The PDK used here is ASAP7 with modified .lib files: the timing, capacitance and power values were changed, while the .lef, .gds and wire RC files are unchanged. All results below are for the modified .lib, and differ from what the original PDK gives.

[src/rtl/clock_pkg.sv]
// Shared encodings and field widths for the digital clock time-keeping logic.
package clock_pkg;

  typedef enum logic [1:0] {
    MODE_RUN     = 2'd0,
    MODE_SET_HR  = 2'd1,
    MODE_SET_MIN = 2'd2
  } mode_e;

  localparam int unsigned SEC_MAX = 60;
  localparam int unsigned MIN_MAX = 60;
  localparam int unsigned HR_W    = 5;
  localparam int unsigned MIN_W   = 6;
  localparam int unsigned SEC_W   = 6;
  localparam int unsigned IDLE_W  = 6;

endpackage

[src/rtl/wrap_counter.sv]
// Modulo-MOD up/down counter with synchronous clear and a combinational
// carry that flags the MOD-1 -> 0 increment so the next stage can chain
// in the same cycle.
module wrap_counter #(
  parameter int unsigned MOD = 60,
  parameter int unsigned W   = 6
) (
  input  logic         clk,
  input  logic         rst_n,
  input  logic         inc_i,
  input  logic         dec_i,
  input  logic         clr_i,
  output logic [W-1:0] value_o,
  output logic         carry_c_o
);

  localparam logic [W-1:0] TOP = W'(MOD - 1);

  logic [W-1:0] value_q, value_d;

  // Next value: clear wins, inc+dec together hold, otherwise wrap either way.
  always_comb begin
    value_d = value_q;
    if (clr_i) begin
      value_d = '0;
    end else if (inc_i && !dec_i) begin
      value_d = (value_q == TOP) ? '0 : value_q + W'(1);
    end else if (dec_i && !inc_i) begin
      value_d = (value_q == '0) ? TOP : value_q - W'(1);
    end
  end

  // Counter register.
  always_ff @(posedge clk or negedge rst_n) begin
    if (!rst_n) begin
      value_q <= '0;
    end else begin
      value_q <= value_d;
    end
  end

  assign carry_c_o = inc_i && !dec_i && !clr_i && (value_q == TOP);
  assign value_o   = value_q;

endmodule

[src/rtl/clock_mode_controller.sv]
// Time-keeping sequencer: owns HH:MM:SS, runs the RUN/SET_HR/SET_MIN mode
// FSM from debounced buttons, drives digit blanking and re-phases the
// seconds divider when set mode is left.
module clock_mode_controller
  import clock_pkg::*;
#(
  parameter int unsigned HOURS_MAX   = 24,
  parameter int unsigned SET_TIMEOUT = 30
) (
  input  logic             clk,
  input  logic             rst,
  input  logic             tick_1hz,
  input  logic             tick_blink,
  input  logic             btn_mode,
  input  logic             btn_up,
  input  logic             btn_down,
  output logic [HR_W-1:0]  hours,
  output logic [MIN_W-1:0] minutes,
  output logic [SEC_W-1:0] seconds,
  output logic [1:0]       mode,
  output logic             blink_hr,
  output logic             blink_min,
  output logic             div_clr
);

  mode_e mode_q, mode_d;

  logic              run_c, set_hr_c, set_min_c, in_set_c;
  logic              any_btn_c, adj_up_c, adj_dn_c;
  logic              exit_c, timeout_c;
  logic [IDLE_W-1:0] idle_q, idle_d;
  logic              blink_phase_q, blink_phase_d;
  logic              blink_hr_q, blink_min_q, div_clr_q;
  logic              sec_carry_c, min_carry_c, hr_carry_unused;

  assign run_c     = (mode_q == MODE_RUN);
  assign set_hr_c  = (mode_q == MODE_SET_HR);
  assign set_min_c = (mode_q == MODE_SET_MIN);
  assign in_set_c  = set_hr_c || set_min_c;
  assign any_btn_c = btn_mode || btn_up || btn_down;
  // btn_mode takes priority over adjustment in the same cycle.
  assign adj_up_c  = btn_up && !btn_mode;
  assign adj_dn_c  = btn_down && !btn_mode;

  // Mode state register.
  always_ff @(posedge clk or negedge rst) begin
    if (!rst) begin
      mode_q <= MODE_RUN;
    end else begin
      mode_q <= mode_d;
    end
  end

  // Mode next-state; exit_c marks the RUN exit that clears seconds/divider.
  always_comb begin
    mode_d = mode_q;
    exit_c = 1'b0;
    case (mode_q)
      MODE_RUN: begin
        if (btn_mode) begin
          mode_d = MODE_SET_HR;
        end
      end
      MODE_SET_HR: begin
        if (btn_mode) begin
          mode_d = MODE_SET_MIN;
        end else if (timeout_c) begin
          mode_d = MODE_RUN;
          exit_c = 1'b1;
        end
      end
      MODE_SET_MIN: begin
        if (btn_mode || timeout_c) begin
          mode_d = MODE_RUN;
          exit_c = 1'b1;
        end
      end
      default: begin
        mode_d = MODE_RUN;
      end
    endcase
  end

  // Idle seconds in a set state; timeout fires on the tick that reaches SET_TIMEOUT.
  always_comb begin
    idle_d    = '0;
    timeout_c = 1'b0;
    if (in_set_c && !any_btn_c) begin
      if (tick_1hz) begin
        if (idle_q == IDLE_W'(SET_TIMEOUT - 1)) begin
          timeout_c = 1'b1;
        end else begin
          idle_d = idle_q + IDLE_W'(1);
        end
      end else begin
        idle_d = idle_q;
      end
    end
  end

  // Blink phase: adjusting forces digits visible, otherwise toggle at blink rate.
  always_comb begin
    blink_phase_d = blink_phase_q;
    if (btn_up || btn_down) begin
      blink_phase_d = 1'b0;
    end else if (tick_blink) begin
      blink_phase_d = !blink_phase_q;
    end
  end

  // Idle, blink and divider-clear registers.
  always_ff @(posedge clk or negedge rst) begin
    if (!rst) begin
      idle_q        <= '0;
      blink_phase_q <= 1'b0;
      blink_hr_q    <= 1'b0;
      blink_min_q   <= 1'b0;
      div_clr_q     <= 1'b0;
    end else begin
      idle_q        <= idle_d;
      blink_phase_q <= blink_phase_d;
      blink_hr_q    <= (mode_d == MODE_SET_HR) && blink_phase_d;
      blink_min_q   <= (mode_d == MODE_SET_MIN) && blink_phase_d;
      div_clr_q     <= exit_c;
    end
  end

  wrap_counter #(
    .MOD (SEC_MAX),
    .W   (SEC_W)
  ) u_sec (
    .clk       (clk),
    .rst_n     (rst),
    .inc_i     (run_c && tick_1hz),
    .dec_i     (1'b0),
    .clr_i     (exit_c),
    .value_o   (seconds),
    .carry_c_o (sec_carry_c)
  );

  wrap_counter #(
    .MOD (MIN_MAX),
    .W   (MIN_W)
  ) u_min (
    .clk       (clk),
    .rst_n     (rst),
    .inc_i     ((run_c && sec_carry_c) || (set_min_c && adj_up_c)),
    .dec_i     (set_min_c && adj_dn_c),
    .clr_i     (1'b0),
    .value_o   (minutes),
    .carry_c_o (min_carry_c)
  );

  // Minute roll-over only reaches the hours while running, never while setting.
  wrap_counter #(
    .MOD (HOURS_MAX),
    .W   (HR_W)
  ) u_hr (
    .clk       (clk),
    .rst_n     (rst),
    .inc_i     ((run_c && min_carry_c) || (set_hr_c && adj_up_c)),
    .dec_i     (set_hr_c && adj_dn_c),
    .clr_i     (1'b0),
    .value_o   (hours),
    .carry_c_o (hr_carry_unused)
  );

  assign mode      = mode_q;
  assign blink_hr  = blink_hr_q;
  assign blink_min = blink_min_q;
  assign div_clr   = div_clr_q;

endmodule

[config.mk]
export PLATFORM = asap7
export DESIGN_NAME = clock_mode_controller
export DESIGN_NICKNAME = d
export VERILOG_FILES = /design/src/rtl/clock_pkg.sv /design/src/rtl/wrap_counter.sv /design/src/rtl/clock_mode_controller.sv
export SDC_FILE = /design/constraint.sdc
export NUM_CORES = 1
export LEC_CHECK = 0
export ABC_AREA = 1
export BUFFER_PORTS_ARGS = -buffer_cell BUFx4_ASAP7_75t_R
export CORE_ASPECT_RATIO = 0.75
export CORE_MARGIN = 2
export CORE_UTILIZATION = 65
export CORNER = WC
export DETAILED_ROUTE_END_ITERATION = 16
export MAX_ROUTING_LAYER = M5
export PLACE_DENSITY = 0.88
export SYNTH_ARGS = -nofsm -noshare
export SYNTH_HDL_FRONTEND = slang
export SYNTH_HIERARCHICAL = 1
export SYNTH_MINIMUM_KEEP_SIZE = 0
export SYNTH_SLANG_ARGS = --single-unit
export WC_NLDM_LIB_FILES = /design/modified/asap7sc7p5t_AO_RVT_SS_nldm_211120.lib /design/modified/asap7sc7p5t_INVBUF_RVT_SS_nldm_220122.lib /design/modified/asap7sc7p5t_OA_RVT_SS_nldm_211120.lib /design/modified/asap7sc7p5t_SIMPLE_RVT_SS_nldm_211120.lib /design/modified/asap7sc7p5t_SEQ_RVT_SS_nldm_220123.lib
[constraint.sdc]
# times in ps, capacitances in fF
create_clock -name clk -period 840 [get_ports clk]
set_input_delay 84 -clock clk [delete_from_list [all_inputs] [get_ports clk]]
set_output_delay 84 -clock clk [all_outputs]
set_load 0.5 [all_outputs]
[asap7_excerpts/config.mk]
# Some lines of asap7/config.mk
# The design's config.mk overrides what is set with ?=.
export DONT_USE_CELLS          = *x1p*_ASAP7* *xp*_ASAP7*
export DONT_USE_CELLS          += SDF* ICG*
export PLACE_DENSITY ?= 0.60
export MIN_ROUTING_LAYER       ?= M2
export MIN_CLK_ROUTING_LAYER   ?= M4
export MAX_ROUTING_LAYER       ?= M7
[asap7_excerpts/tech.lef]
# Some lines of asap7/lef/asap7_tech_1x_201209.lef
LAYER M2
  TYPE ROUTING ;
  DIRECTION HORIZONTAL ;
  WIDTH 0.018 ;
  PITCH 0.045 0.036 ;
END M2
LAYER M3
  TYPE ROUTING ;
  DIRECTION VERTICAL ;
  PITCH 0.036 ;
  WIDTH 0.018 ;
END M3
LAYER M4
  TYPE ROUTING ;
  DIRECTION HORIZONTAL ;
  PITCH 0.048 ;
  WIDTH 0.024 ;
END M4
LAYER M5
  TYPE ROUTING ;
  DIRECTION VERTICAL ;
  PITCH 0.048 ;
  WIDTH 0.024 ;
END M5
LAYER M6
  TYPE ROUTING ;
  DIRECTION HORIZONTAL ;
  PITCH 0.064 ;
  WIDTH 0.032 ;
END M6
LAYER M7
  TYPE ROUTING ;
  DIRECTION VERTICAL ;
  PITCH 0.064 ;
  WIDTH 0.032 ;
  TYPE ROUTING ;
  DIRECTION VERTICAL ;
END M7
# Some lines of asap7/lef/asap7sc7p5t_28_R_1x_220121a.lef
SITE asap7sc7p5t
  CLASS CORE ;
  SIZE 0.054 BY 0.270 ;
END asap7sc7p5t
[asap7_excerpts/setRC.tcl]
# Some lines of asap7/setRC.tcl
# kohm/um and fF/um, for estimates until the routed wires are extracted.
set_layer_rc -layer M2 -resistance 4.62311E-02 -capacitance 1.84542E-01
set_layer_rc -layer M3 -resistance 3.63251E-02 -capacitance 1.53955E-01
set_layer_rc -layer M4 -resistance 2.03083E-02 -capacitance 1.89434E-01
set_layer_rc -layer M5 -resistance 1.93005E-02 -capacitance 1.71593E-01
set_layer_rc -layer M6 -resistance 1.18619E-02 -capacitance 1.76146E-01
set_layer_rc -layer M7 -resistance 1.25311E-02 -capacitance 1.47030E-01
set_wire_rc -signal -resistance 3.23151E-02 -capacitance 1.73323E-01
set_wire_rc -clock -resistance 5.13971E-02 -capacitance 1.44549E-01
[asap7_excerpts/modified/cells.lib]
/* modified .lib: these are not the original PDK's values */
/* Excerpt of the modified library that the flow read. Cells: for some kinds of gate, the type with
   the most total area after synthesis of run 1. Some cells of the worst setup path after synthesis
   of run 1 are included. Some of that path's arcs have their delay table, with only the index
   points near the path's slews and loads. Of an arc's conditions, only those that set its delay on
   the path are kept. Further tables are examples, with their first few index points only. All files
   have the units and conditions of the first. Everything else is left out. */
/* /design/modified/asap7sc7p5t_AO_RVT_SS_nldm_211120.lib (modified) */
library (asap7sc7p5t_AO_RVT_SS_nldm_211120) {
  delay_model : table_lookup;
  capacitive_load_unit (1,ff);
  leakage_power_unit : "1pW";
  time_unit : "1ps";
  voltage_unit : "1V";
  nom_voltage : 0.63;
  lu_table_template (delay_template_7x7_x1) {
    variable_1 : input_net_transition;
    variable_2 : total_output_net_capacitance;
  }
  cell (AO21x1_ASAP7_75t_R) {
    area : 0.08748;
    pin (Y) {
      direction : output;
      function : "(A1 * A2) + (B)";
      timing () {
        related_pin : "A2";
        timing_sense : positive_unate;
        timing_type : combinational;
        cell_fall (delay_template_7x7_x1) {
          index_1 ("10, 20");
          index_2 ("0.72, 1.44");
          values ( \
            "21.1675, 24.4234", \
            "23.218, 26.4662" \
          );
        }
      }
    }
    pin (A1) {
      direction : input;
      capacitance : 0.442475;
    }
    pin (A2) {
      direction : input;
      capacitance : 0.454297;
    }
    pin (B) {
      direction : input;
      capacitance : 0.455061;
    }
  }
  cell (AOI21x1_ASAP7_75t_R) {
    area : 0.11664;
    leakage_power () {
      value : 1501.28;
    }
    pin (Y) {
      direction : output;
      function : "(!A1 * !B) + (!A2 * !B)";
    }
    pin (A1) {
      direction : input;
      capacitance : 0.885327;
    }
    pin (A2) {
      direction : input;
      capacitance : 0.761403;
    }
    pin (B) {
      direction : input;
      capacitance : 0.917061;
    }
  }
}
/* /design/modified/asap7sc7p5t_INVBUF_RVT_SS_nldm_220122.lib (modified) */
library (asap7sc7p5t_INVBUF_RVT_SS_nldm_211120) {
  lu_table_template (delay_template_7x7_x1) {
    variable_1 : input_net_transition;
    variable_2 : total_output_net_capacitance;
  }
  cell (BUFx2_ASAP7_75t_R) {
    area : 0.0729;
    pin (Y) {
      direction : output;
      function : "A";
      timing () {
        related_pin : "A";
        timing_sense : positive_unate;
        timing_type : combinational;
        cell_rise (delay_template_7x7_x1) {
          index_1 ("5, 10, 20");
          index_2 ("1.44, 2.88, 5.76");
          values ( \
            "13.4239, 16.3376, 21.651", \
            "14.4673, 17.3941, 22.6527", \
            "16.4433, 19.3437, 24.6619" \
          );
        }
      }
    }
    pin (A) {
      direction : input;
      capacitance : 0.501435;
    }
  }
  cell (BUFx3_ASAP7_75t_R) {
    area : 0.08748;
    leakage_power () {
      value : 2998.58;
    }
    pin (Y) {
      direction : output;
      function : "A";
    }
    pin (A) {
      direction : input;
      capacitance : 0.58183;
    }
  }
  cell (INVx1_ASAP7_75t_R) {
    area : 0.04374;
    leakage_power () {
      value : 466.724;
    }
    pin (Y) {
      direction : output;
      function : "!A";
      timing () {
        related_pin : "A";
        timing_sense : negative_unate;
        timing_type : combinational;
        cell_rise (delay_template_7x7_x1) {
          index_1 ("10, 20");
          index_2 ("0.72, 1.44");
          values ( \
            "8.77913, 12.3188", \
            "11.4075, 15.0216" \
          );
        }
      }
    }
    pin (A) {
      direction : input;
      capacitance : 0.590341;
    }
  }
}
/* /design/modified/asap7sc7p5t_OA_RVT_SS_nldm_211120.lib (modified) */
library (asap7sc7p5t_OA_RVT_SS_nldm_211120) {
  lu_table_template (delay_template_7x7_x1) {
    variable_1 : input_net_transition;
    variable_2 : total_output_net_capacitance;
  }
  power_lut_template (power_template_7x7_x1) {
    variable_1 : input_transition_time;
    variable_2 : total_output_net_capacitance;
  }
  cell (OAI21x1_ASAP7_75t_R) {
    area : 0.11664;
    leakage_power () {
      value : 1279.17;
    }
    pin (Y) {
      direction : output;
      function : "(!A1 * !A2) + (!B)";
      timing () {
        related_pin : "B";
        timing_sense : negative_unate;
        timing_type : combinational;
        when : "(!A1 * A2)";
        cell_fall (delay_template_7x7_x1) {
          index_1 ("10, 20, 40");
          index_2 ("1.44, 2.88");
          values ( \
            "11.7103, 16.3366", \
            "14.1276, 18.7213", \
            "18.4297, 23.701" \
          );
        }
      }
      internal_power () {
        related_pin : "B";
        when : "(!A1 * A2)";
        rise_power (power_template_7x7_x1) {
          index_1 ("5, 10, 20");
          index_2 ("0.72, 1.44, 2.88");
          values ( \
            "0.252504, 0.255663, 0.258435", \
            "0.248015, 0.251168, 0.255638", \
            "0.241963, 0.246209, 0.249188" \
          );
        }
      }
    }
    pin (A1) {
      direction : input;
      capacitance : 0.874004;
    }
    pin (A2) {
      direction : input;
      capacitance : 0.743212;
    }
    pin (B) {
      direction : input;
      capacitance : 0.992426;
    }
  }
}
/* /design/modified/asap7sc7p5t_SIMPLE_RVT_SS_nldm_211120.lib (modified) */
library (asap7sc7p5t_SIMPLE_RVT_SS_nldm_211120) {
  lu_table_template (delay_template_7x7_x1) {
    variable_1 : input_net_transition;
    variable_2 : total_output_net_capacitance;
  }
  power_lut_template (power_template_7x7_x1) {
    variable_1 : input_transition_time;
    variable_2 : total_output_net_capacitance;
  }
  cell (AND2x2_ASAP7_75t_R) {
    area : 0.08748;
    leakage_power () {
      value : 2416.55;
    }
    pin (Y) {
      direction : output;
      function : "(A * B)";
    }
    pin (A) {
      direction : input;
      capacitance : 0.384847;
    }
    pin (B) {
      direction : input;
      capacitance : 0.421734;
    }
  }
  cell (AND2x4_ASAP7_75t_R) {
    area : 0.1458;
    pin (Y) {
      direction : output;
      function : "(A * B)";
      timing () {
        related_pin : "B";
        timing_sense : positive_unate;
        timing_type : combinational;
        cell_fall (delay_template_7x7_x1) {
          index_1 ("5, 10, 20, 40");
          index_2 ("2.88, 5.76, 11.52");
          values ( \
            "17.1826, 20.0419, 25.0412", \
            "18.1565, 21.0778, 26.0406", \
            "20.4242, 23.3361, 28.3116", \
            "24.882, 27.7165, 32.6844" \
          );
        }
      }
    }
    pin (A) {
      direction : input;
      capacitance : 0.819419;
    }
    pin (B) {
      direction : input;
      capacitance : 0.786791;
    }
  }
  cell (NAND2x1_ASAP7_75t_R) {
    area : 0.08748;
    leakage_power () {
      value : 662.935;
    }
    pin (Y) {
      direction : output;
      function : "(!A) + (!B)";
      internal_power () {
        related_pin : "B";
        rise_power (power_template_7x7_x1) {
          index_1 ("5, 10");
          index_2 ("0.72, 1.44");
          values ( \
            "0.161027, 0.166064", \
            "0.154414, 0.160721" \
          );
        }
      }
    }
    pin (A) {
      direction : input;
      capacitance : 0.943397;
    }
    pin (B) {
      direction : input;
      capacitance : 0.942933;
    }
  }
  cell (NAND2x2_ASAP7_75t_R) {
    area : 0.1458;
    pin (Y) {
      direction : output;
      function : "(!A) + (!B)";
      timing () {
        related_pin : "B";
        timing_sense : negative_unate;
        timing_type : combinational;
        cell_rise (delay_template_7x7_x1) {
          index_1 ("20, 40");
          index_2 ("1.44, 2.88, 5.76, 11.52");
          values ( \
            "10.0926, 12.8227, 18.2945, 28.9482", \
            "13.2632, 16.8592, 22.5063, 33.0998" \
          );
        }
      }
    }
    pin (A) {
      direction : input;
      capacitance : 1.82704;
    }
    pin (B) {
      direction : input;
      capacitance : 1.94917;
    }
  }
  cell (NOR2x1_ASAP7_75t_R) {
    area : 0.08748;
    leakage_power () {
      value : 1014.4;
    }
    pin (Y) {
      direction : output;
      function : "(!A * !B)";
    }
    pin (A) {
      direction : input;
      capacitance : 0.940205;
    }
    pin (B) {
      direction : input;
      capacitance : 0.955654;
    }
  }
  cell (NOR3x1_ASAP7_75t_R) {
    area : 0.16038;
    pin (Y) {
      direction : output;
      function : "(!A * !B * !C)";
      timing () {
        related_pin : "C";
        timing_sense : negative_unate;
        timing_type : combinational;
        cell_fall (delay_template_7x7_x1) {
          index_1 ("10, 20, 40, 80");
          index_2 ("1.44, 2.88, 5.76");
          values ( \
            "13.265, 17.859, 26.7614", \
            "15.4617, 20.062, 28.959", \
            "20.2053, 24.816, 33.4804", \
            "28.0339, 33.8201, 43.2982" \
          );
        }
      }
    }
    pin (A) {
      direction : input;
      capacitance : 1.23665;
    }
    pin (B) {
      direction : input;
      capacitance : 1.19875;
    }
    pin (C) {
      direction : input;
      capacitance : 1.15363;
    }
  }
  cell (OR2x2_ASAP7_75t_R) {
    area : 0.08748;
    leakage_power () {
      value : 993.676;
    }
    pin (Y) {
      direction : output;
      function : "(A) + (B)";
      timing () {
        related_pin : "A";
        timing_sense : positive_unate;
        timing_type : combinational;
        cell_rise (delay_template_7x7_x1) {
          index_1 ("5, 10");
          index_2 ("1.44, 2.88");
          values ( \
            "16.963, 20.4134", \
            "18.1875, 21.6347" \
          );
        }
      }
    }
    pin (A) {
      direction : input;
      capacitance : 0.439922;
    }
    pin (B) {
      direction : input;
      capacitance : 0.452744;
    }
  }
  cell (TIEHIx1_ASAP7_75t_R) {
    area : 0.04374;
    leakage_power () {
      value : 0.767394;
    }
    pin (H) {
      direction : output;
      function : "1";
    }
  }
  cell (XOR2x2_ASAP7_75t_R) {
    area : 0.16038;
    leakage_power () {
      value : 2007.83;
    }
    pin (Y) {
      direction : output;
      function : "(A * !B) + (!A * B)";
      timing () {
        related_pin : "A";
        timing_sense : positive_unate;
        timing_type : combinational;
        when : "!B";
        cell_rise (delay_template_7x7_x1) {
          index_1 ("5, 10");
          index_2 ("1.44, 2.88, 5.76");
          values ( \
            "25.5933, 30.3238, 38.4745", \
            "26.7218, 31.4422, 39.5871" \
          );
        }
      }
    }
    pin (A) {
      direction : input;
      capacitance : 0.957398;
    }
    pin (B) {
      direction : input;
      capacitance : 1.01831;
    }
  }
}
/* /design/modified/asap7sc7p5t_SEQ_RVT_SS_nldm_220123.lib (modified) */
library (asap7sc7p5t_SEQ_RVT_SS_nldm_220123) {
  lu_table_template (delay_template_7x7) {
    variable_1 : input_net_transition;
    variable_2 : total_output_net_capacitance;
  }
  power_lut_template (passive_power_template_7x1) {
    variable_1 : input_transition_time;
  }
  cell (DFFASRHQNx1_ASAP7_75t_R) {
    area : 0.37908;
    leakage_power () {
      value : 2682.94;
    }
    pin (QN) {
      direction : output;
      function : "IQN";
      timing () {
        related_pin : "CLK";
        timing_sense : non_unate;
        timing_type : rising_edge;
        cell_rise (delay_template_7x7) {
          index_1 ("5, 10, 20");
          index_2 ("0.72, 1.44");
          values ( \
            "36.1973, 40.1001", \
            "37.0815, 40.9913", \
            "38.8663, 42.7799" \
          );
        }
      }
    }
    pin (CLK) {
      direction : input;
      capacitance : 0.381904;
      internal_power () {
        when : "(!D * !RESETN * !SETN * !QN)";
        rise_power (passive_power_template_7x1) {
          index_1 ("5, 10, 20");
          values ( \
            "0.225004, 0.223338, 0.220698" \
          );
        }
      }
    }
    pin (D) {
      direction : input;
      capacitance : 0.464474;
    }
    pin (RESETN) {
      direction : input;
      capacitance : 0.619542;
    }
    pin (SETN) {
      direction : input;
      capacitance : 0.903241;
    }
    ff (IQN,IQNN) {
      clear : "!SETN";
      clocked_on : "CLK";
      next_state : "!D";
      preset : "!RESETN";
    }
  }
}
The following results are with the modified .lib, not the original.
The excerpt's cells in the synthesized netlist of run 1
instances and area
  library cell      count  total area (µm²)
  DFFASRHQNx1       29     10.993
  NAND2x1           37     3.237
  OAI21x1           27     3.149
  AOI21x1           24     2.799
  NOR2x1            31     2.712
  NAND2x2           11     1.604
  AO21x1            17     1.487
  INVx1             29     1.268
  AND2x2            12     1.050
  XOR2x2            4      0.642
  BUFx3             6      0.525
  NOR3x1            3      0.481
  BUFx2             4      0.292
  OR2x2             2      0.175
  TIEHIx1           4      0.175
  AND2x4            1      0.146
  other types (18)  69     6.896
  all cells         310    37.631

Worst setup path after synthesis of run 1, arc by arc
OpenSTA, ideal clock, no wires.

start of the path
  kind = input to register
  input arrival = 84.0 ps

arc by arc
  library cell  timing arc  transitions   input slew (ps)  fanout  load capacitance (fF)  cell delay (ps)  output arrival (ps)
  BUFx2         A -> Y      rise -> rise  0.0              6       4.93                   19.1             103.1
  NOR3x1        C -> Y      rise -> fall  22.3             1       1.76                   17.0             120.1
  NAND2x2       A -> Y      fall -> rise  20.5             5       6.34                   20.8             140.9
  INVx4         A -> Y      rise -> fall  31.8             5       3.28                   12.1             153.0
  AO21x1        A2 -> Y     fall -> fall  12.1             1       0.42                   20.2             173.2
  AND2x2        B -> Y      fall -> fall  8.9              4       2.42                   20.8             194.0
  INVx1         A -> Y      fall -> rise  12.7             2       0.88                   10.3             204.2
  AND4x1        B -> Y      rise -> rise  12.9             1       0.36                   25.0             229.3
  AO32x1        B1 -> Y     rise -> rise  11.4             1       0.50                   23.5             252.7
  BUFx2         A -> Y      rise -> rise  13.2             2       2.42                   17.1             269.8
  NAND2x2       A -> Y      rise -> fall  12.8             6       4.77                   11.5             281.3
  INVx2         A -> Y      fall -> rise  15.4             7       6.02                   20.9             302.1
  AND4x1        D -> Y      rise -> rise  34.1             1       0.36                   28.7             330.8
  AO32x1        B1 -> Y     rise -> rise  11.4             1       0.50                   23.5             354.3
  BUFx2         A -> Y      rise -> rise  13.2             4       4.17                   20.4             374.7
  AOI21x1       A1 -> Y     rise -> fall  19.4             3       3.85                   21.0             395.7
  NAND2x2       B -> Y      fall -> rise  31.0             6       4.83                   18.8             414.5
  OAI21x1       B -> Y      rise -> fall  25.5             2       1.53                   15.6             430.1
  AND2x4        B -> Y      fall -> fall  17.8             1       1.81                   18.8             449.0
  NOR2x2        A -> Y      fall -> rise  8.0              1       0.46                   7.2              456.2

end of the path
  arrival time = 456.2 ps
  data required time = 824.3 ps
  setup slack = 368.2 ps

The following results are with the modified .lib, not the original.
==> impl_metrics.ini, run 1 <==
[critical_path]
slowest_stage = DFFASRHQNx1
cp_cell_sequence = INVx4, NAND2x2, NAND2x2, NAND2x2, INVx4, AO21x1, AND2x2, INVx1, AND4x1, AO32x1, NAND2x2, INVx2, AND4x1, AO32x1, AOI21x1, NAND2x2, OAI21x1, AND2x4, NOR2x2
crit_family = simple AND/OR/NAND/NOR gates
crit_top_cell = NAND2x2
worstSetupStartpoint = mode[0]
cp.required_ps = 862
startpoint_type = flop
cp_slowest_stage_delay_ps = 61
worst-path-buf-inv = 4
rr_startpoint = mode[0]
cp-end-kind = flop
crit_fanout = 7
cp.arrival_ps = 496
crit_type = reg2reg

[floorplan]
io_pins = 29
chipWidth_microns = 12.8
die-area_sq_um = 135
core_sq_um = 54.0
rows = 23
start_util = 0.695
die_y_microns = 10.6

[power]
p_sw_frac = 0.448
pwr-share-comb = 0.620
p_switching_mw = 0.0857
leakagePower_nw = 357
power_density_nw_per_um2 = 4480
total_power_mw = 0.191
pwr-share-seq = 0.286
p_clk_frac = 0.094
vdd_drop_max_uv = 2030
power.internal_mw = 0.105

[layout]
layout.nets = 373
antenna_cells = 0
drive_gt1_frac = 0.278
area_growth_pct = 13.7

[clock_network]
cts_made_buffers = 5
cts.path.max_buffers = 2
ctsHoldBuffers = 0
clkTransAtPathRegs_ps = 25
clk_latency_ps = 39
root_buffer = BUFx2
cts.sinks = 29
cts_resized = 0
cts_tree = built
h-tree-depth = 2
post-cts-setup-buffers = 0

[route]
wl_m3_microns = 300
drt-wirelength-per-cell_microns = 1.51
routed-via-count = 2567
first_iter_violations = 54
drt_wl_total_microns = 623
drt-m2-wl_microns = 243
drt-pass1-iter-count = 2
drc = 0
vias_per_cell = 6.22
dr_wl_m4_microns = 65
ant_nets = 0

[min_path]
hold_path_class = reg2reg
worstHoldStart = idle_q[4]

[placed_design]
gp_congestion = 0.586
portBuffers = 28
dpl.hpwl_microns = 512

[timing]
slew_headroom = 0.797
tightest_slew_ps = 65.1
fin_crit_sh = 0.564
setup_viol = 0
max_freq_mhz = 2110
drv_slew = 0
fin_tns_setup_ps = 0
rsz0062_at_grt = no
period_needed_ps = 474
skew_ps = 3.99
hold_viol_final = 0

[run]
drv_cap = 0

[grt]
grt_max_degree = 30
grt_first_pass_wirelength_microns = 1060
grt_overflow = 0
grtUsageTotal = 0.0760
grt_pass1_vias = 2390

[yosys]
syn_area_sq_um = 37.5
synth_cells = 309
yosysWarnings = 35
avgSynthCellArea_sq_um = 0.121

[status]
run_status = finished, final reports clean
-- worst register-to-register path, delay by kind of cell, from the launching register on --
family,cells,stage delay (ps)
AND/OR/NAND/NOR,10,183
AO/OA/AOI/OAI,5,149
buffers and inverters,4,64
flip-flops,1,61
-- worst paths after layout --
kind | slack, ps | cells after the start | to
worst max-delay path | 366 | 19 | u_hr/value_o[2]
worst min-delay path | 55 | 3 | idle_q[4]
worst max register to register | 366 | 19 | u_hr/value_o[2]
worst min register to register | 55 | 3 | idle_q[4]
max in group asynchronous | 764 | 1 | mode[1]
min in group asynchronous | 58 | 1 | u_min/value_o[2]
-- power by group through the flow --
stage	combinational, mW	sequential [mW]	clock (mW)
4_1_cts	0.119	0.0547	0.0183
5_1_grt	0.125	0.0555	0.0192
6_report	0.118	0.0547	0.0180
3_3_place_gp	0.117	0.0550	0
2_1_floorplan	0.106	0.0484	0
3_5_place_dp	0.119	0.0552	0
-- per-stage QoR --
step | setup slack (ps) | cell area, sq um | hold WS, ps | cells | util
floorplan | 368 | 39.0 | 50.2 | 343 | -
global placement | 350 | 42.1 | 54.3 | 405 | 0.780
detailed placement | 343 | 42.1 | 55.9 | 405 | 0.780
CTS | 370 | 42.6 | 56.0 | 413 | 0.790
global route | 349 | 42.6 | 56.0 | 413 | 0.790
finish | 366 | 42.6 | 55.4 | 413 | 0.790
-- layer usage --
layer / vias to the layer above / GRT usage / part of all wire
M4: 19 / 0.0255 / 0.10
M3: 132 / 0.116 / 0.48
M2: 1374 / 0.128 / 0.39
M7: - / - / 0
M6: 0 / - / 0
M1: 1042 / - / -
M5: 0 / 0.0131 / 0.022
-- flip-flops by register name (all words and copies together), names as in the netlist --
| register | count |
|---|---|
| div_clr | 1 |
| u_hr/value_o | 5 |
| u_min/value_o | 6 |
| idle_q | 6 |
| mode | 2 |
| blink_hr | 1 |
| blink_min | 1 |
| u_sec/value_o | 6 |
| blink_phase_q | 1 |
-- cells in the final DEF (no fill, tap or decap), types with 4 or more instances in the layout --
cell type,n
AOI21x1,24
DFFASRHQNx1,29
NOR2x1,31
BUFx4,28
NOR2x2,8
NAND3x1,8
NAND2x1,37
XOR2x2,4
AND2x2,12
BUFx2,5
AO21x1,17
NAND2x2,11
AND3x1,11
TIELOx1,10
INVx3,4
INVx2,22
OAI21x1,27
INVx1,29
TIEHIx1,29
-- layout make-up --
cell class / instances / area (sq um)
clock buffer: 5 / 0.365
multi-input combinational: 208 / 22.3
sequential: 29 / 11.0
inverter: 55 / 2.92
tie: 39 / 1.71
tap: 46 / 1.34
timing repair buffer: 28 / 2.86
clock inverter: 3 / 0.190
fill: 299 / 11.3
Note: power is estimated with default switching activity, not from simulation.
==> inputs of run 2 (changes only) <==
- ABC_AREA: 1 -> 0
- CORE_UTILIZATION: 65 -> 60
- PLACE_DENSITY: 0.88 -> 0.83
- clock period: 840 -> 470 ps (I/O delays scaled with it)
The following results are with the modified .lib, not the original.
==> impl_metrics.ini, run 2 <==
[timing]
tightest_slew_ps = 80.2
drv_slew = 0
max_freq_mhz = 2230
fin_tns_setup_ps = 0
holdWs_ps = 20.5
fin_crit_sh = 0.952
hold_viol_final = 0
setup_viol = 0
slew_headroom = 0.749
period_needed_ps = 448
skew_ps = 4.43
rsz0062_at_grt = no
setup_slack_ps = 22.4

[placed_design]
placed_area_sq_um = 39.1
gp_congestion = 0.614
dp.cells = 372
portBuffers = 28
dpl.hpwl_microns = 504
dp_slack_ps = 25.3

[route]
first_iter_violations = 124
ant_nets = 0
wl_m3_microns = 332
drt-pass1-iter-count = 4
drt-m2-wl_microns = 244
drt_wl_total_microns = 666
vias_per_cell = 7.12
dr_wl_m4_microns = 73
routed-via-count = 2707
drt-wirelength-per-cell_microns = 1.75
drc = 0

[grt]
grt_first_pass_wirelength_microns = 1110
grt_pass1_vias = 2376
grt_max_degree = 30
grt_overflow = 0
grtUsageTotal = 0.0783

[clock_network]
post-cts-setup-buffers = 0
ctsHoldBuffers = 0
cts.path.max_buffers = 2
cts_tree = built
cts.sinks = 29
root_buffer = BUFx2
h-tree-depth = 2
cts_resized = 0
cts_made_buffers = 5
clkTransAtPathRegs_ps = 26
clk_latency_ps = 40

[layout]
layout.nets = 338
antenna_cells = 0
final_common_cell = INVx1
postLayoutCellArea_sq_um = 39.7
area_growth_pct = 10.9
drive_gt1_frac = 0.328
finalNonFillerCells = 380
final_cell_mix = INVx1 (33), DFFASRHQNx1 (29), TIEHIx1 (29), BUFx4 (28), AO21x1 (21)
fin_util = 0.692

[status]
run_status = finished, final reports clean

[floorplan]
die_y_microns = 10.7
chipWidth_microns = 12.9
start_util = 0.624
rows = 24
die-area_sq_um = 138
io_pins = 29
core_sq_um = 57.4

[critical_path]
crit_family = simple AND/OR/NAND/NOR gates
crit_type = reg2reg
slowest_stage = DFFASRHQNx1
startpoint_type = flop
cp.required_ps = 506
cp.arrival_ps = 483
worst-path-buf-inv = 1
cp_cell_sequence = OR3x1, OR3x1, OA21x2, NOR3x2, INVx2, AND4x1, AND4x1, AO21x1, AND2x2, AND2x2, AND4x1, AO21x1, AND2x4, OR5x1, OA211x2, AO32x1
crit_fanout = 6
crit_top_cell = AND4x1
cp-end-kind = flop
cp_slowest_stage_delay_ps = 51

[yosys]
syn_area_sq_um = 35.8
avgSynthCellArea_sq_um = 0.127
yosysWarnings = 35
synth_cells = 282

[power]
power_density_nw_per_um2 = 6470
total_power_mw = 0.257
vdd_drop_max_uv = 1930
leakagePower_nw = 376

[min_path]
hold_path_class = in2async

[run]
drv_cap = 0
## run 2: final timing paths
check,from,to,slack (ps),depth (start not counted)
max reg2reg,idle_q[3],u_hr/value_o[4],22,16
min in group clk,btn_down,blink_phase_q,42,3
min,rst,u_hr/value_o[3],21,1
min reg2reg,u_hr/value_o[3],u_hr/value_o[3],70,2
max in group asynchronous,rst,u_min/value_o[2],433,1
max,idle_q[3],u_hr/value_o[4],22,16
## run 2: final cells by class
cell class | count | area [sq um]
Inverter | 41 | 1.94
Multi-Input combinational cell | 184 | 20.0
Clock inverter | 3 | 0.190
Timing Repair Buffer | 33 | 3.22
Fill cell | 314 | 17.7
Tap cell | 48 | 1.40
Sequential cell | 29 | 11.0
Tie cell | 37 | 1.62
Clock buffer | 5 | 0.365
## run 2: routing by layer
layer  vias to the layer above  GRT usage  part of all wire
M5                           0     0.0148             0.024
M7                           -          -                 0
M1                        1039          -                 -
M2                        1441      0.136              0.37
M6                           0          -                 0
M3                         199      0.119              0.50
M4                          28     0.0223              0.11
## run 2: report_power, final
part | internal (mW) | leakage, nW | switching, mW
Clock | 0.0119 | 6.63 | 0.0199
Sequential | 0.0605 | 38.5 | 0.0290
Combinational | 0.0862 | 331 | 0.0487
==> inputs of run 3 (changes only) <==
- CORE_UTILIZATION: 60 -> 50
- PLACE_DENSITY: 0.83 -> 0.71
The following results are with the modified .lib, not the original.
==> impl_metrics.ini, run 3 (synthesis results as in run 2) <==
[floorplan]
chipWidth_microns = 13.8
die_y_microns = 11.3
core_sq_um = 67.9
die-area_sq_um = 156
io_pins = 29
rows = 26
start_util = 0.528

[grt]
grt_max_degree = 30
grt_overflow = 0
grt_first_pass_wirelength_microns = 1110
grt_pass1_vias = 2314
grtUsageTotal = 0.0693

[route]
drc = 0
wl_m3_microns = 307
first_iter_violations = 63
vias_per_cell = 6.95
drt-wirelength-per-cell_microns = 1.77
ant_nets = 0
routed-via-count = 2684
drt-pass1-iter-count = 2
drt_wl_total_microns = 684
drt-m2-wl_microns = 285
dr_wl_m4_microns = 64

[clock_network]
cts_resized = 0
h-tree-depth = 2
cts.sinks = 29
ctsHoldBuffers = 0
post-cts-setup-buffers = 0
cts_made_buffers = 5
root_buffer = BUFx2
clk_latency_ps = 39
cts.path.max_buffers = 2
clkTransAtPathRegs_ps = 25
cts_tree = built

[layout]
nFillCells = 395
layout.nets = 340
area_growth_pct = 11.6
postLayoutCellArea_sq_um = 39.9
drive_gt1_frac = 0.332
fin_util = 0.589
antenna_cells = 0
final_cell_mix = INVx1 (33), DFFASRHQNx1 (29), TIEHIx1 (29), BUFx4 (28), AO21x1 (21)
finalNonFillerCells = 386
final_common_cell = INVx1

[run]
drv_cap = 0

[timing]
tightest_slew_ps = 80.7
max_freq_mhz = 2260
fin_crit_sh = 0.943
drv_slew = 0
setup_viol = 0
skew_ps = 4.96
holdWs_ps = 21.3
setup_slack_ps = 26.6
hold_viol_final = 0
fin_tns_setup_ps = 0
period_needed_ps = 443
slew_headroom = 0.748
rsz0062_at_grt = no

[critical_path]
cp_cell_sequence = OR3x1, OR3x1, OA21x2, NOR3x2, INVx2, AND4x1, AND4x1, AO21x1, AND2x2, AND2x2, AND4x1, AO21x1, AND2x4, INVx1, AND4x1, OA21x2, OA21x2
worst-path-buf-inv = 2
crit_family = simple AND/OR/NAND/NOR gates
slowest_stage = DFFASRHQNx1
rrSetupSlack_ps = 27
r2r_cells = 17
cp_slowest_stage_delay_ps = 50
crit_fanout = 6
startpoint_type = flop
rr_startpoint = idle_q[3]
cp.required_ps = 494
crit_type = reg2reg
cp-end-kind = flop
crit_top_cell = AND4x1
cp.arrival_ps = 467
r2r_end = u_hr/value_o[2]

[power]
p_switching_mw = 0.0981
p_clk_frac = 0.122
pwr-share-seq = 0.341
pwr-share-comb = 0.537
vdd_drop_max_uv = 2000
power_density_nw_per_um2 = 6470
total_power_mw = 0.258
p_sw_frac = 0.380
power.internal_mw = 0.160
leakagePower_nw = 378

[placed_design]
portBuffers = 28
dp_slack_ps = 26.8
dpl.hpwl_microns = 525
placed_area_sq_um = 39.4
gp_congestion = 0.620
dp.cells = 378

[status]
run_status = finished, final reports clean

[min_path]
hold_path_class = in2async
[run 3: cell count changes in the layout (fill, tap and decap cells not counted), sizes merged]
cell,delta
BUF,+2
[run 3: layout make-up]
class | count | area [sq um] | area share
multi-input combinational | 184 | 20.0 | 0.500
sequential | 29 | 11.0 | 0.275
timing repair buffer | 35 | 3.37 | 0.0843
inverter | 41 | 1.94 | 0.0485
tie | 37 | 1.62 | 0.0405
tap | 52 | 1.52 | 0.0380
clock buffer | 5 | 0.365 | 0.00912
clock inverter | 3 | 0.190 | 0.00474
[run 3: worst reg2reg max path: stages, from the launching register on]
cell and delay, ps:
DFFASRHQNx1 50, OR3x1 35, OR3x1 36, OA21x2 33, NOR3x2 17, INVx2 15, AND4x1 17, AND4x1 15
AO21x1 21, AND2x2 18, AND2x2 19, AND4x1 14, AO21x1 21, AND2x4 19, INVx1 17, AND4x1 38
OA21x2 25, OA21x2 20
[run 3: power by group through the flow]
| stage | Combinational (mW) | Clock (mW) | Sequential, mW |
|---|---|---|---|
| floorplan | 0.145 | 0 | 0.0695 |
| global placement | 0.138 | 0 | 0.0886 |
| detailed placement | 0.139 | 0 | 0.0884 |
| CTS | 0.139 | 0.0324 | 0.0876 |
| global route | 0.145 | 0.0341 | 0.0897 |
| finish | 0.139 | 0.0316 | 0.0882 |
[run 3: worst max-delay path by stage]
stage | from | end | slack, ps | cells past startpoint
3_3_place_gp | btn_mode | u_hr/value_o[3] | 28 | 17
2_1_floorplan | idle_q[2] | u_hr/value_o[4] | 0.9 | 18
4_1_cts | idle_q[3] | u_hr/value_o[4] | 27 | 16
6_report | idle_q[3] | u_hr/value_o[2] | 27 | 17
3_5_place_dp | btn_mode | u_hr/value_o[3] | 27 | 17
5_1_grt | idle_q[5] | u_hr/value_o[3] | 12 | 17
[run 3: per-layer routing]
metal  up-vias  global-route usage  share of wire
M1        1043                   -              -
M2        1448               0.131           0.42
M3         166              0.0970           0.45
M4          27              0.0164          0.094
M5           0              0.0145          0.039
M6           0                   -              0
M7           -                   -              0
